$ cat src/rtl/rock_spawner.sv
// rock_spawner: spawn scheduler for the asteroid field.
// Collects spawn tokens from a periodic interval counter and from game
// requests, picks the lowest free rock slot, issues a one-frame start pulse
// with LFSR-derived entry attributes, then waits for the rock to acknowledge.
module rock_spawner #(
    parameter int          NUM_ROCKS      = 8,
    parameter int          SPAWN_INTERVAL = 90,
    parameter logic [15:0] LFSR_SEED      = 16'hACE1,
    parameter int          ACK_TIMEOUT    = 4
) (
    input  logic                 clk60hz,
    input  logic                 reset,
    input  logic                 enable,
    input  logic                 spawn_req,
    input  logic [NUM_ROCKS-1:0] in_use,
    output logic [NUM_ROCKS-1:0] start,
    output logic [9:0]           initialX,
    output logic [9:0]           initialY,
    output logic [2:0]           dirX,
    output logic [2:0]           dirY,
    output logic [4:0]           live_count,
    output logic                 ack_error
);

    typedef enum logic [1:0] {S_IDLE, S_PICK, S_ISSUE, S_WAIT} state_t;

    localparam logic [9:0] IVL_LAST  = 10'(SPAWN_INTERVAL - 1);
    localparam logic [7:0] WAIT_LAST = 8'(ACK_TIMEOUT - 1);

    state_t               state_q, state_d;
    logic [15:0]          lfsr_q, lfsr_d;
    logic [9:0]           ivl_q, ivl_d;
    logic [1:0]           tokens_q, tokens_d;
    logic [7:0]           wait_q, wait_d;
    logic [NUM_ROCKS-1:0] slot_q, slot_d;
    logic [NUM_ROCKS-1:0] start_q, start_d;
    logic [9:0]           x_q, x_d, y_q, y_d;
    logic [2:0]           dx_q, dx_d, dy_q, dy_d;
    logic [4:0]           live_q, live_d;
    logic                 ack_err_q, ack_err_d;

    logic [NUM_ROCKS-1:0] free_mask;
    logic                 free_any;
    logic                 wrap;
    logic                 dec;
    logic [9:0]           attr_x, attr_y;
    logic [2:0]           attr_dx, attr_dy;

    // Token count after this frame's increments and issue, floored at 0 and capped at 3.
    function automatic logic [1:0] sat_tokens(input logic [1:0] cur, input logic inc_a,
                                              input logic inc_b, input logic take);
        logic [2:0] sum;
        sum = {1'b0, cur} + {2'b0, inc_a} + {2'b0, inc_b};
        if (take && sum != 3'd0) sum = sum - 3'd1;
        return (sum > 3'd3) ? 2'd3 : sum[1:0];
    endfunction

    // Lowest free slot as a one-hot mask (lowest zero bit of in_use), plus pool popcount.
    always_comb begin
        free_mask = ~in_use & (in_use + NUM_ROCKS'(1));
        free_any  = |free_mask;
        live_d    = '0;
        for (int i = 0; i < NUM_ROCKS; i++) live_d = live_d + 5'(in_use[i]);
    end

    // Entry edge, position and direction decoded from the current LFSR value.
    always_comb begin
        logic [9:0] free_x, free_y;
        logic [1:0] speed;
        logic [2:0] other;
        free_x = {1'b0, lfsr_q[10:2]} + 10'd64;
        free_y = {2'b0, lfsr_q[9:2]} + 10'd112;
        speed  = (lfsr_q[12:11] == 2'd0) ? 2'd1 : lfsr_q[12:11];
        other  = lfsr_q[15:13];
        case (lfsr_q[1:0])
            2'd0:    begin attr_x = free_x;  attr_y = 10'd0;   attr_dx = other;         attr_dy = {1'b0, speed}; end
            2'd1:    begin attr_x = free_x;  attr_y = 10'd479; attr_dx = other;         attr_dy = {1'b1, speed}; end
            2'd2:    begin attr_x = 10'd0;   attr_y = free_y;  attr_dx = {1'b0, speed}; attr_dy = other;         end
            default: begin attr_x = 10'd639; attr_y = free_y;  attr_dx = {1'b1, speed}; attr_dy = other;         end
        endcase
    end

    // Free-running LFSR, interval counter and token bookkeeping.
    always_comb begin
        lfsr_d   = {lfsr_q[14:0], lfsr_q[15] ^ lfsr_q[13] ^ lfsr_q[12] ^ lfsr_q[10]};
        wrap     = enable && (ivl_q == IVL_LAST);
        ivl_d    = ivl_q;
        if (enable) ivl_d = wrap ? 10'd0 : ivl_q + 10'd1;
        dec      = (state_q == S_ISSUE);
        tokens_d = sat_tokens(tokens_q, wrap, spawn_req, dec);
    end

    // Spawn FSM: next state, start pulse, attribute latch and acknowledge timeout.
    always_comb begin
        state_d   = state_q;
        start_d   = '0;
        slot_d    = slot_q;
        wait_d    = wait_q;
        ack_err_d = ack_err_q;
        x_d       = x_q;
        y_d       = y_q;
        dx_d      = dx_q;
        dy_d      = dy_q;
        case (state_q)
            S_IDLE: begin
                if (tokens_q != 2'd0 && free_any) state_d = S_PICK;
            end
            S_PICK: begin
                if (free_any) begin
                    slot_d  = free_mask;
                    start_d = free_mask;
                    x_d     = attr_x;
                    y_d     = attr_y;
                    dx_d    = attr_dx;
                    dy_d    = attr_dy;
                    state_d = S_ISSUE;
                end else begin
                    state_d = S_IDLE;
                end
            end
            S_ISSUE: begin
                wait_d  = 8'd0;
                state_d = S_WAIT;
            end
            default: begin
                if (|(in_use & slot_q)) begin
                    state_d = S_IDLE;
                end else if (wait_q == WAIT_LAST) begin
                    ack_err_d = 1'b1;
                    state_d   = S_IDLE;
                end else begin
                    wait_d = wait_q + 8'd1;
                end
            end
        endcase
    end

    // State and output registers; reset clears the start pulse immediately.
    always_ff @(posedge clk60hz or posedge reset) begin
        if (reset) begin
            state_q   <= S_IDLE;
            lfsr_q    <= LFSR_SEED;
            ivl_q     <= '0;
            tokens_q  <= '0;
            wait_q    <= '0;
            slot_q    <= '0;
            start_q   <= '0;
            x_q       <= '0;
            y_q       <= '0;
            dx_q      <= '0;
            dy_q      <= '0;
            live_q    <= '0;
            ack_err_q <= 1'b0;
        end else begin
            state_q   <= state_d;
            lfsr_q    <= lfsr_d;
            ivl_q     <= ivl_d;
            tokens_q  <= tokens_d;
            wait_q    <= wait_d;
            slot_q    <= slot_d;
            start_q   <= start_d;
            x_q       <= x_d;
            y_q       <= y_d;
            dx_q      <= dx_d;
            dy_q      <= dy_d;
            live_q    <= live_d;
            ack_err_q <= ack_err_d;
        end
    end

    assign start      = start_q;
    assign initialX   = x_q;
    assign initialY   = y_q;
    assign dirX       = dx_q;
    assign dirY       = dy_q;
    assign live_count = live_q;
    assign ack_error  = ack_err_q;

endmodule

$ cat config.mk
export PLATFORM = asap7
export DESIGN_NAME = rock_spawner
export DESIGN_NICKNAME = d
export VERILOG_FILES = /design/src/rtl/rock_spawner.sv
export SDC_FILE = /design/constraint.sdc
export NUM_CORES = 1
export LEC_CHECK = 0
export BUFFER_PORTS_ARGS = -buffer_cell BUFx2_ASAP7_75t_R
export CAP_MARGIN = 15
export CORE_ASPECT_RATIO = 0.9
export CORE_UTILIZATION = 45
export CORNER = WC
export CTS_BUF_LIST = BUFx8_ASAP7_75t_R
export DETAILED_ROUTE_END_ITERATION = 6
export GPL_TIMING_DRIVEN = 0
export PLACE_DENSITY = 0.68
export SYNTH_ARGS = -nofsm -noshare
export SYNTH_HDL_FRONTEND = slang
export SYNTH_SLANG_ARGS = --single-unit
$ cat constraint.sdc
# times in ps, capacitances in fF
create_clock -name clk60hz -period 1990 [get_ports clk60hz]
set_clock_uncertainty 15 [all_clocks]
set_input_delay 398 -clock clk60hz [delete_from_list [all_inputs] [get_ports clk60hz]]
set_output_delay 398 -clock clk60hz [all_outputs]
set_load 5 [all_outputs]
Word level (Yosys, flattened, before mapping). Index checks and enable logic that the tools add are counted. Widths: inputs -> output; s select.

Register bits: 86. Bits of input ports: 12. Output and inout port bits: 40. Word-level logic and storage cells: 83.

Bitwise logic cells: 9. Muxes and demuxes: 18. Magnitude comparators: 1. Equality and inequality tests: 9. Reductions and logical operators: 18. Add/subtract/negate cells: 15.

Operator list (count): $mux 8 (4); $pmux 10 s2 (1); $pmux 9 s2 (1); $add 8x1->8 const B (2); $and 8x8->8 (2); $pmux 8 s2 (1); $reduce_or 8->1 (2); $add 5x1->5 (3); $mux 2 (6); $pmux 3 s2 (2); $add 10x1->10 const B (1); $add 9x7->10 const B (1); $eq 10x7->1 const B (1); $mux 10 (1); $add 8x7->9 const B (1); $eq 8x2->1 const B (1); $not 8->8 (1); $add 2x1->3 (2); $logic_not 2->1 (3); $ne 2x2->1 const B (3); $pmux 2 s3 (1); $reduce_and 3->1 (2); $add 4x1->5 (1); $reduce_bool 5->1 (1); other kinds (16) (26).

Longest topological paths before layout. Gate-level depths: netlist of run 1.

Depth in word-level cells: 9. Gate-level depth with buffers: 9. Gate-level depth less buffers: 8.

Worst setup path after synthesis of run 1. Ideal clock, no wire load.

Path type: input -> register. From: in in_use[0]. To: reg live_q[2] (netlist: live_count[2]). Path slack: 1097.2 ps. Buffers on the path: 1. Data arrival time: 843.3 ps. Library setup time: 34.5 ps. Required time: 1940.5 ps. Stages on the path: 9. Cells stage by stage: BUFx6f INVx2 FAx1 FAx1 INVx1 FAx1 OR2x2 FAx1 XNOR2x2.

Longest elaborated chain between the ends: 7.

Ends and longest elaborated chain: start: declaration (RTL line 15) `input logic [NUM_ROCKS-1:0] in_use,`; $add 1x1->2 (RTL line 63) `for (int i = 0; i < NUM_ROCKS; i++) live_d = live_d + 5'(in_use[i]);`; $add 2x1->3 (RTL line 63); $add 3x1->4 (RTL line 63); $add 4x1->5 (RTL line 63); $add 5x1->5 (3 in a row) (RTL line 63); via live_d[2] (RTL line 39) `logic [4:0] live_q, live_d;`; end signal: assignment (RTL line 166) `live_q <= live_d;`; end: declaration (RTL line 39).

The timed path passes the listed nets, and every way through them passes these cells. A chain may end at the register's enable or synchronous reset.

Final worst setup path of run 1.
From: in in_use[1]. To: reg live_q[2] (netlist: live_count[2]).

The elaborated chain is that of the path after synthesis.

==> flow_summary_export.csv, run 1 <==
group,metric,value,unit
timing,period_needed,869,ps
clock_network,cts_tree,"built",
timing,maxSlewViolCount,0,
timing,final-hold-violation-count,0,
global_routing,grt_max_degree,38,
setup_path,r2r-start,"ivl_q[0]",
power_and_ir_drop,p_comb_share,36.3,%
power_and_ir_drop,clock_power_share,25.9,%
min_path,hp-class,"flip-flop to flip-flop",
setup_path,crit_path_end_kind,"flip-flop",
min_path,min-delay-start,"lfsr_q[11]",
clock_network,cts_inserted_buffers,9,
power_and_ir_drop,share_seq_of_total_power,37.8,%
place,port-buffer-count,48,
clock_network,clk-insertion-delay-late,77,ps
logic_synthesis,postSynthAreaPerCell,0.155,um^2
clock_network,clk_root_buffer_cell,"BUFx8_ASAP7_75t_R",
power_and_ir_drop,power_leakage,0.682,uW
run_status,run_status,"complete, no violations",
place,dp_hpwl,747,um
finish,sequential_standard_cell_area,31.8,um^2
finish,layout.core_utilization,56.0,%
setup_path,cp.arrival,900,ps
global_routing,grt_util_all_layers,7.04,%
routing,m2Wirelength,378,um
min_path,worst_hold_path.endpoint,"lfsr_q[12]",
clock_network,path_clk_slew,23,ps
timing,post-route-period-util,43.7,%
logic_synthesis,synthesis.area,56.9,um^2
finish,synthToLayoutAreaGrowth,22.0,%
logic_synthesis,synth.yosys.warnings,1,
routing,routed_wl,959,um
routing,highest_metal_used,"M5",
routing,wl_per_cell,1.61,um
power_and_ir_drop,power_density,1660,nW/um^2
power_and_ir_drop,power.ir.vdd_worst,0.482,mV
routing,dr_wl_m4,87,um
die,die-width,13.8,um
setup_path,start_kind,"input pin",
global_routing,grt_pass1_vias,3308,
routing,first_pass_iters,4,
clock_network,post_cts_hold_buffer_count,0,
routing,ant_nets,0,
place,globalplace.congestion,0.529,
finish,post_route_cells_drive_above_1_share,25.6,%
timing,max-slew-margin-rel,67.2,%
setup_path,required_time_of_the_critical_path,2021,ps
timing,finalSetupTns,0,ps
die,start_util,45.9,%
power_and_ir_drop,power.switching,41.4,uW
die,io_pins,52,
routing,vias,3582,
logic_synthesis,syn-instance-count,367,
die,floorplan.core_area,124,um^2
global_routing,residual_overflow_from_global_routing,0,
clock_network,ctsHtreeMaxLevel,3,
setup_path,crit_type,"input pin to flip-flop",
clock_network,cts.repair_timing.setup_buffer_count,0,
global_routing,grt_pass1_wl,1.59,mm
finish,mostFrequentLayoutCells,"INVx1_ASAP7_75t_R (84), DFFASRHQNx1_ASAP7_75t_R (84), TIEHIx1_ASAP7_75t_R (84), BUFx2_ASAP7_75t_R (59), AO21x1_ASAP7_75t_R (37)",
setup_path,reg2reg_slack,1437,ps
routing,detail_route.iter0.violations,111,
finish,fillCellCount,605,
finish,layout.nets,529,
timing,setup_violations,0,
routing,drt_drc_violations_left,0,
finish,diodes,0,
flow_run,max_cap_violations,0,
finish,multiInputGateArea,19.7,um^2
clock_network,cts.repair.resized,0,
logic_synthesis,synth.ff_latch_count,84,
routing,route.detailed.vias_per_inst,6.03,
min_path,min_path_cells,1,
clock_network,clock_sinks,84,
die,die_h,12.7,um
setup_path,endpoint_of_the_lowest_slack_register_to_register_path,"tokens_q[0]",
power_and_ir_drop,power.switching_fraction,36.0,%
timing,fmax,1.15,GHz
die,fp-row-count,39,
logic_synthesis,synth-seq-area-share,56.0,%
logic_synthesis,synth_cell_type_count,36,
routing,m3RoutedLength,466,um
power_and_ir_drop,p_int,73.0,uW
timing,rsz0062_at_grt,"false",
setup_path,critical_path.max_fanout,6,
clock_network,max-clock-path-buffers,2,
timing,worst_slew_pin_slew,105,ps
setup_path,reg2regPathDepth,7,
die,die_area,175,um^2
area by class of cell:
class	instances	area share (%)
clock buffers	13	3.28
inverters	86	5.53
flip-flops and latches	84	45.9
repair buffers	50	5.97
multi-input cells	179	28.4
plain buffers	16	2.04
well taps	78	3.28
tie cells	86	5.42
clock inverters	2	0.147
worst max-delay path, cell delays in order:
cell	delay, ps
BUFx2_ASAP7_75t_R	32
INVx1_ASAP7_75t_R	28
FAx1_ASAP7_75t_R	97
FAx1_ASAP7_75t_R	90
INVx1_ASAP7_75t_R	29
FAx1_ASAP7_75t_R	89
OR2x2_ASAP7_75t_R	56
FAx1_ASAP7_75t_R	37
XNOR2x2_ASAP7_75t_R	43
state kept, by name, summed over array words and instances (netlist names):
name / flops
lfsr_q: 16
initialX: 10
ivl_q: 10
initialY: 9
slot_q: 8
start: 8
wait_q: 8
live_count: 4
dirX: 3
dirY: 3
state_q: 2
tokens_q: 2
ack_error: 1
power groups by stage:
stage          Combinational [uW]  Sequential (uW)  Clock [uW]
2_1_floorplan                34.6             43.6           0
3_3_place_gp                 41.2             44.1           0
3_5_place_dp                 41.9             44.1           0
4_1_cts                      42.1             43.5        30.3
5_1_grt                      44.2             44.0        31.6
6_report                     41.8             43.5        29.8
metrics by stage:
stage | total power [uW] | area (um^2) | hold slack, ps | std cells | setup WS [ps]
5_1_grt | 120 | 69.4 | 58.4 | 594 | 1107
4_1_cts | 116 | 69.4 | 58.5 | 594 | 1122
2_1_floorplan | 78.2 | 60.5 | 58.1 | 451 | 1045
3_5_place_dp | 86.1 | 67.0 | 61.3 | 579 | 1042
6_report | 115 | 69.4 | 57.5 | 594 | 1121
3_3_place_gp | 85.3 | 66.3 | 59.8 | 577 | 883
routing by layer:
metal	vias up	track usage (%)
M1	1375	-
M2	1996	16.1
M3	176	13.6
M4	35	3.15
M5	0	1.94
M6	0	0
M7	-	0
worst max-delay path by stage:
stage,start,slack [ps],cells past startpoint,end
floorplan,reset,1045,1,lfsr_q[0]
global placement,reset,883,2,lfsr_q[13]
detailed placement,in_use[1],1042,9,live_count[2]
CTS,in_use[1],1122,9,live_count[2]
global route,in_use[1],1107,9,live_count[2]
finish,in_use[1],1121,9,live_count[2]
cells by family (layout without fill, tap and decap cells):
logic type / Yosys count / after routing / share of synthesized area (%)
AOI/OAI and AO/OA: 76 / 76 / 14.6
xor gates and xnor gates: 15 / 15 / 4.23
adders and majority gates: 6 / 6 / 2.03
buffers and inverters: 102 / 167 / 9.15
DFF: 84 / 84 / 56.0
other: 2 / 86 / 0.154
and+or+nand+nor: 82 / 82 / 13.8
synth_stat cells (all sizes together):
| cell type | n | area [um^2] |
|---|---|---|
| OA21 | 2 | 0.204 |
| AO22 | 1 | 0.131 |
| OAI22 | 1 | 0.146 |
| MAJ | 1 | 0.131 |
| OR2 | 5 | 0.437 |
| TIELO | 1 | 0.0437 |
| NAND2 | 10 | 0.875 |
| AO222 | 1 | 0.175 |
| AND2 | 10 | 0.933 |
| AND3 | 17 | 1.49 |
| AND5 | 6 | 0.875 |
| INV | 86 | 3.79 |
| AO21 | 37 | 3.24 |
| OR3 | 15 | 1.33 |
| TIEHI | 1 | 0.0437 |
| OAI21 | 8 | 0.933 |
| AO221 | 1 | 0.146 |
| OR5 | 1 | 0.117 |
| XOR2 | 5 | 0.802 |
| OA211 | 13 | 1.52 |
| NOR2 | 5 | 0.437 |
| AOI21 | 5 | 0.583 |
| XNOR2 | 10 | 1.60 |
| BUF | 16 | 1.41 |
| AND4 | 7 | 0.714 |
| AOI211 | 7 | 1.22 |
| OR4 | 5 | 0.510 |
| FA | 5 | 1.02 |
| DFFASRHQN | 84 | 31.8 |
| NOR3 | 1 | 0.160 |
No activity file was read; power rests on OpenSTA's default activity.
==> run 2, diff against run 1 <==
Settings changed: ABC_AREA set to 1.
Clock period 1990 ps to 890 ps, I/O delays scaled along.
==> run 2 against run 1 <==
  * Sequential share of layout area is 2.7 points lower
  * Largest power group is now combinational logic
  * Via count rose by 7.4%
  * Worst setup slack worse by 880 ps
  * Non-clock buffer count decreased by 3
  * Cell area is 6.2% higher
  * Area after synthesis up 7.3%
  * Sequential cell count did not move
  * Die area is 6.2% higher
  * Register-to-register slack worse by 1100 ps
==> flow_summary_export.csv, run 2 <==
group,metric,value,unit
routing,m2Wirelength,423,um
min_path,min-delay-start,"lfsr_q[11]",
place,port-buffer-count,49,
setup_path,r2r-start,"ivl_q[0]",
routing,routed_wl,1.02,mm
timing,setup_violations,0,
min_path,hp-class,"flip-flop to flip-flop",
finish,synthToLayoutAreaGrowth,20.7,%
flow_run,max_cap_violations,0,
logic_synthesis,synth.cells.most_frequent,"INVx1_ASAP7_75t_R (95), DFFASRHQNx1_ASAP7_75t_R (84), NAND2x1_ASAP7_75t_R (51)",
logic_synthesis,synth_largest_area_cell,"DFFASRHQNx1_ASAP7_75t_R",
finish,mostFrequentLayoutCells,"INVx1_ASAP7_75t_R (94), DFFASRHQNx1_ASAP7_75t_R (84), TIEHIx1_ASAP7_75t_R (84), BUFx2_ASAP7_75t_R (55), NAND2x1_ASAP7_75t_R (51)",
place,pre_cts_slack,159,ps
timing,final-hold-violation-count,0,
global_routing,grt_pass1_wl,1.75,mm
setup_path,start_kind,"input pin",
routing,first_pass_iters,4,
die,die_h,13.0,um
setup_path,reg2regPathDepth,8,
routing,ant_nets,0,
routing,m3RoutedLength,472,um
die,fp-row-count,40,
clock_network,max-clock-path-buffers,2,
finish,most_common_cell_after_layout_fill_and_taps_aside,"INVx1_ASAP7_75t_R",
run_status,run_status,"complete, no violations",
timing,max-slew-margin-rel,54.9,%
routing,dr_wl_m4,84,um
global_routing,grt_max_degree,34,
global_routing,grt_pass1_vias,3719,
logic_synthesis,synth.yosys.warnings,1,
clock_network,cts_tree,"built",
routing,route.detailed.vias_per_inst,5.87,
logic_synthesis,synth_cell_type_count,31,
clock_network,clock_sinks,84,
finish,layout.nets,587,
clock_network,cts.repair.resized,0,
clock_network,ctsHtreeMaxLevel,3,
place,dp_hpwl,764,um
timing,post-route-worst-setup-slack,241,ps
logic_synthesis,synth.ff_latch_count,84,
finish,post_route_cells_drive_above_1_share,20.0,%
global_routing,residual_overflow_from_global_routing,0,
routing,drt_drc_violations_left,0,
die,floorplan.core_area,132,um^2
finish,diodes,0,
routing,vias,3847,
clock_network,clk-insertion-delay-late,78,ps
setup_path,cp.arrival,680,ps
die,io_pins,52,
routing,detail_route.iter0.violations,86,
timing,period_needed,649,ps
global_routing,grt_util_all_layers,7.25,%
clock_network,clk_root_buffer_cell,"BUFx8_ASAP7_75t_R",
timing,post-route-period-util,72.9,%
clock_network,cts_inserted_buffers,9,
logic_synthesis,yosys-top-cells-area,"DFFASRHQNx1_ASAP7_75t_R (52%), NAND2x1_ASAP7_75t_R (7.3%), INVx1_ASAP7_75t_R (6.8%)",
logic_synthesis,ys_async_sr_fraction,100,%
clock_network,cts.repair_timing.setup_buffer_count,0,
timing,rsz0062_at_grt,"false",
routing,wl_per_cell,1.56,um
finish,largest-register,"lfsr_q",
timing,fmax,1.54,GHz
setup_path,required_time_of_the_critical_path,921,ps
power_and_ir_drop,power.ir.vdd_worst,1.38,mV
logic_synthesis,yosysTopAreaCellShare,52.2,%
setup_path,reg2reg_slack,366,ps
logic_synthesis,synth-seq-area-share,52.2,%
finish,layout.core_utilization,55.9,%
die,die-width,14.3,um
clock_network,path_clk_slew,26,ps
place,globalplace.congestion,0.570,
logic_synthesis,syn-instance-count,424,
setup_path,endpoint_of_the_lowest_slack_register_to_register_path,"tokens_q[0]",
power_and_ir_drop,power_density,3700,nW/um^2
logic_synthesis,synth_top_flop_cell,"DFFASRHQNx1_ASAP7_75t_R",
die,start_util,46.3,%
logic_synthesis,synthesis.area,61.0,um^2
timing,worst_slew_pin_slew,144,ps
logic_synthesis,yosys.cell_count.top_type,"INVx1_ASAP7_75t_R",
min_path,min_path_cells,1,
min_path,worst_hold_path.endpoint,"lfsr_q[12]",
setup_path,crit_type,"input pin to flip-flop",
power_and_ir_drop,power_leakage,0.760,uW
logic_synthesis,postSynthAreaPerCell,0.144,um^2
die,die_area,186,um^2
setup_path,crit_path_end_kind,"flip-flop",
setup_path,critical_path.max_fanout,5,
finish,max_ffs_per_register,16,
timing,maxSlewViolCount,0,
clock_network,post_cts_hold_buffer_count,0,
==> run 2: cell count changes after synthesis, moves of 10 or more <==
| cell | before | now |
|---|---|---|
| OA211x2_ASAP7_75t_R | 13 | 0 |
| INVx1_ASAP7_75t_R | 84 | 95 |
| OR3x1_ASAP7_75t_R | 14 | 4 |
| OAI21x1_ASAP7_75t_R | 8 | 34 |
| NAND2x1_ASAP7_75t_R | 10 | 51 |
| NOR2x1_ASAP7_75t_R | 5 | 29 |
==> run 2: through the flow <==
step	setup TNS [ps]	hold slack, ps	power (uW)	cells	cell area, um^2
floorplan	0	57.5	191	508	64.7
global placement	-16.7	59.5	205	637	70.6
detailed placement	0	60.4	208	639	71.3
CTS	0	57.8	274	655	73.7
global route	0	59.8	284	655	73.7
finish	0	56.2	273	655	73.7
==> run 2: how the worst max path moves through the flow <==
stage               depth (start not counted)      start       endpoint
floorplan                                   1      reset      lfsr_q[0]
global placement                            2      reset     lfsr_q[11]
detailed placement                          9  in_use[0]  live_count[2]
CTS                                         9  in_use[0]  live_count[2]
global route                                9  in_use[0]  live_count[2]
finish                                      9  in_use[0]  live_count[2]
==> run 2: worst max-delay path, stage by stage <==
cell                 delay (ps)
BUFx2_ASAP7_75t_R            32
INVx1_ASAP7_75t_R            31
FAx1_ASAP7_75t_R             96
FAx1_ASAP7_75t_R             94
INVx1_ASAP7_75t_R            29
FAx1_ASAP7_75t_R             86
OR2x2_ASAP7_75t_R            52
FAx1_ASAP7_75t_R             37
XNOR2x2_ASAP7_75t_R          43
==> run 2: power by group <==
group / internal, uW / total [uW] / leakage, uW / switching [uW]
Combinational: 41.9 / 108 / 0.548 / 65.5
Sequential: 83.9 / 97.9 / 0.169 / 13.9
Clock: 36.8 / 66.9 / 0.0431 / 30.1
==> run 2: cell families (layout without fill, tap and decap cells) <==
kind of cell / Yosys count / after routing / synth area share [%]
buffers and inverters: 109 / 176 / 8.93
AOI/OAI and AO/OA: 86 / 86 / 14.5
other: 2 / 86 / 0.143
DFF: 84 / 84 / 52.2
and+or+nand+nor: 123 / 123 / 18.7
xor gates and xnor gates: 14 / 14 / 3.68
adders and majority gates: 6 / 6 / 1.89
==> run 2: cell type report <==
type / instances / area [um^2]
fill: 701 / 58.1
sequential: 84 / 31.8
multi-input combinational: 229 / 23.6
inverter: 97 / 4.33
timing repair buffer: 51 / 4.21
tie: 86 / 3.76
tap: 80 / 2.33
clock buffer: 12 / 2.10
buffer: 12 / 1.17
clock inverter: 4 / 0.262
==> run 2: routing by layer <==
| layer | vias to the layer above | track usage, % | part of all wire, % |
|---|---|---|---|
| M6 | 0 | 0 | 0 |
| M5 | 0 | 2.76 | 4.1 |
| M1 | 1488 | - | - |
| M3 | 176 | 13.7 | 46 |
| M2 | 2144 | 16.6 | 41 |
| M7 | - | 0 | 0 |
| M4 | 39 | 2.82 | 8.2 |
==> run 3, diff against run 2 <==
Settings changed: PLACE_DENSITY 0.68 to 0.7.
Clock period 890 ps to 520 ps, I/O delays scaled along.
==> run 3 against run 2 <==
  * The flow now finishes with violations (negative setup slack)
  * Global-route usage grew 0.20 points
  * Worst setup slack lost 270 ps
  * Combinational power grew 84%
  * Largest cell class unchanged
==> flow_summary_export.csv, run 3 (synthesis results as in run 2) <==
group,metric,value,unit
timing,fin_worst_hold_slack,27.7,ps
clock_network,ctsHtreeMaxLevel,3,
setup_path,crit_type,"input pin to flip-flop",
global_routing,residual_overflow_from_global_routing,0,
clock_network,cts_inserted_buffers,9,
finish,synthToLayoutAreaGrowth,23.7,%
routing,route.detailed.vias_per_inst,5.83,
clock_network,clk_root_buffer_cell,"BUFx8_ASAP7_75t_R",
routing,ant_nets,0,
die,fp-row-count,40,
finish,layout.core_utilization,57.3,%
timing,worst_slew_pin_slew,145,ps
flow_run,max_cap_violations,0,
die,die_h,13.0,um
finish,most_common_cell_after_layout_fill_and_taps_aside,"INVx1_ASAP7_75t_R",
finish,max_ffs_per_register,16,
routing,vias,3908,
routing,routed_wl,1.06,mm
global_routing,grt_max_degree,40,
die,start_util,46.3,%
timing,rsz0062_at_grt,"true",
setup_path,critical_path.max_fanout,2,
setup_path,cp.arrival,576,ps
routing,m3RoutedLength,515,um
global_routing,grt_pass1_vias,3856,
finish,final_cells,670,
finish,fillCellCount,719,
min_path,hp-class,"input pin to asynchronous set/reset pin",
finish,post_route_cells_drive_above_1_share,22.2,%
timing,post-route-worst-setup-slack,-24.1,ps
finish,post-route-cell-area,75.5,um^2
global_routing,grt_pass1_wl,1.79,mm
clock_network,post_cts_hold_buffer_count,0,
routing,m2Wirelength,414,um
clock_network,clock_sinks,84,
routing,wl_per_cell,1.58,um
finish,largest-register,"lfsr_q",
die,floorplan.core_area,132,um^2
place,dp_hpwl,775,um
setup_path,start_kind,"input pin",
finish,layout.nets,602,
clock_network,cts_tree,"built",
timing,final-hold-violation-count,0,
timing,max-slew-margin-rel,54.8,%
clock_network,path_clk_slew,24,ps
setup_path,crit_path_end_kind,"flip-flop",
timing,setup_violations,2,
run_status,run_status,"finished with violations",
timing,fmax,1.84,GHz
timing,maxSlewViolCount,0,
run_status,violations,"negative setup slack",
routing,drt_drc_violations_left,0,
routing,detail_route.iter0.violations,82,
die,die_area,186,um^2
finish,mostFrequentLayoutCells,"INVx1_ASAP7_75t_R (93), DFFASRHQNx1_ASAP7_75t_R (84), TIEHIx1_ASAP7_75t_R (84), BUFx2_ASAP7_75t_R (67), NAND2x1_ASAP7_75t_R (51)",
power_and_ir_drop,power.ir.vdd_worst,2.59,mV
power_and_ir_drop,power_density,6280,nW/um^2
place,place.detailed.instances,639,
timing,period_needed,544,ps
routing,first_pass_iters,4,
global_routing,grt_util_all_layers,7.45,%
timing,post-route-period-util,105,%
finish,diodes,0,
place,detailed_place.area,71.8,um^2
die,io_pins,52,
setup_path,required_time_of_the_critical_path,552,ps
die,die-width,14.3,um
place,globalplace.congestion,0.560,
clock_network,max-clock-path-buffers,2,
power_and_ir_drop,fin_total_pwr,474,uW
clock_network,clk-insertion-delay-late,78,ps
routing,dr_wl_m4,78,um
power_and_ir_drop,power_leakage,0.794,uW
place,port-buffer-count,49,
[run 3: cell count changes in the layout (fill, tap and decap cells not counted)]
cell / before / now
BUFx2_ASAP7_75t_R: 55 / 67
BUFx12f_ASAP7_75t_R: 0 / 3
INVx2_ASAP7_75t_R: 4 / 2
INVx5_ASAP7_75t_R: 0 / 2
BUFx8_ASAP7_75t_R: 12 / 11
INVx1_ASAP7_75t_R: 94 / 93
INVx11_ASAP7_75t_R: 0 / 1
INVx8_ASAP7_75t_R: 0 / 1
[run 3: power by group]
part           switching [uW]  internal (uW)
sequential               21.4            143
clock                    51.8           58.7
combinational             118           79.5
[run 3: layout make-up]
class / count / area [um^2] / area share (%)
multi-input cells: 229 / 23.6 / 31.3
inverters: 97 / 4.64 / 6.14
repair buffers: 66 / 5.88 / 7.78
well taps: 80 / 2.33 / 3.09
clock inverters: 5 / 0.335 / 0.444
flip-flops and latches: 84 / 31.8 / 42.2
tie cells: 86 / 3.76 / 4.98
plain buffers: 12 / 1.17 / 1.54
clock buffers: 11 / 1.92 / 2.55
[run 3: path summary, 6_finish.rpt]
path                             from             to  slack (ps)  depth (start not counted)
min                             reset       start[0]          28                          2
max reg2reg                  ivl_q[3]    tokens_q[0]          23                          8
max                         in_use[0]  live_count[2]         -24                          9
min in group clk60hz        in_use[3]       start[3]          40                          3
min reg2reg                lfsr_q[11]     lfsr_q[12]          57                          1
max in group asynchronous       reset      lfsr_q[6]         346                          3
[run 3: timing repair]
action	4_1_cts	5_1_grt
gates cloned	0	0
gates resized for setup	14	0
endpoints found under the hold margin	0	0
endpoints found under the setup margin	4	4
setup buffers	8	9
pin swaps	7	3
[run 3: per-stage QoR]
step / setup WS, ps / setup TNS, ps
detailed placement: -175 / -438
CTS: -29.9 / -55.3
global route: -50.5 / -93.4
global placement: -157 / -376
floorplan: -51.2 / -80.1
finish: -24.1 / -37.2
[run 3: critical path, cell delays in order]
cell and delay (ps):
BUFx12f_ASAP7_75t_R 22, INVx11_ASAP7_75t_R 9, FAx1_ASAP7_75t_R 91, FAx1_ASAP7_75t_R 97, INVx1_ASAP7_75t_R 33, FAx1_ASAP7_75t_R 83
OR2x2_ASAP7_75t_R 50, FAx1_ASAP7_75t_R 39, XNOR2x2_ASAP7_75t_R 45
[run 3: per-layer routing]
| layer | vias to the layer above | track usage, % | part of all wire, % |
|---|---|---|---|
| M6 | 0 | 0 | 0 |
| M3 | 179 | 14.5 | 49 |
| M5 | 0 | 2.96 | 4.5 |
| M1 | 1518 | - | - |
| M4 | 39 | 2.68 | 7.4 |
| M7 | - | 0 | 0 |
| M2 | 2172 | 16.6 | 39 |
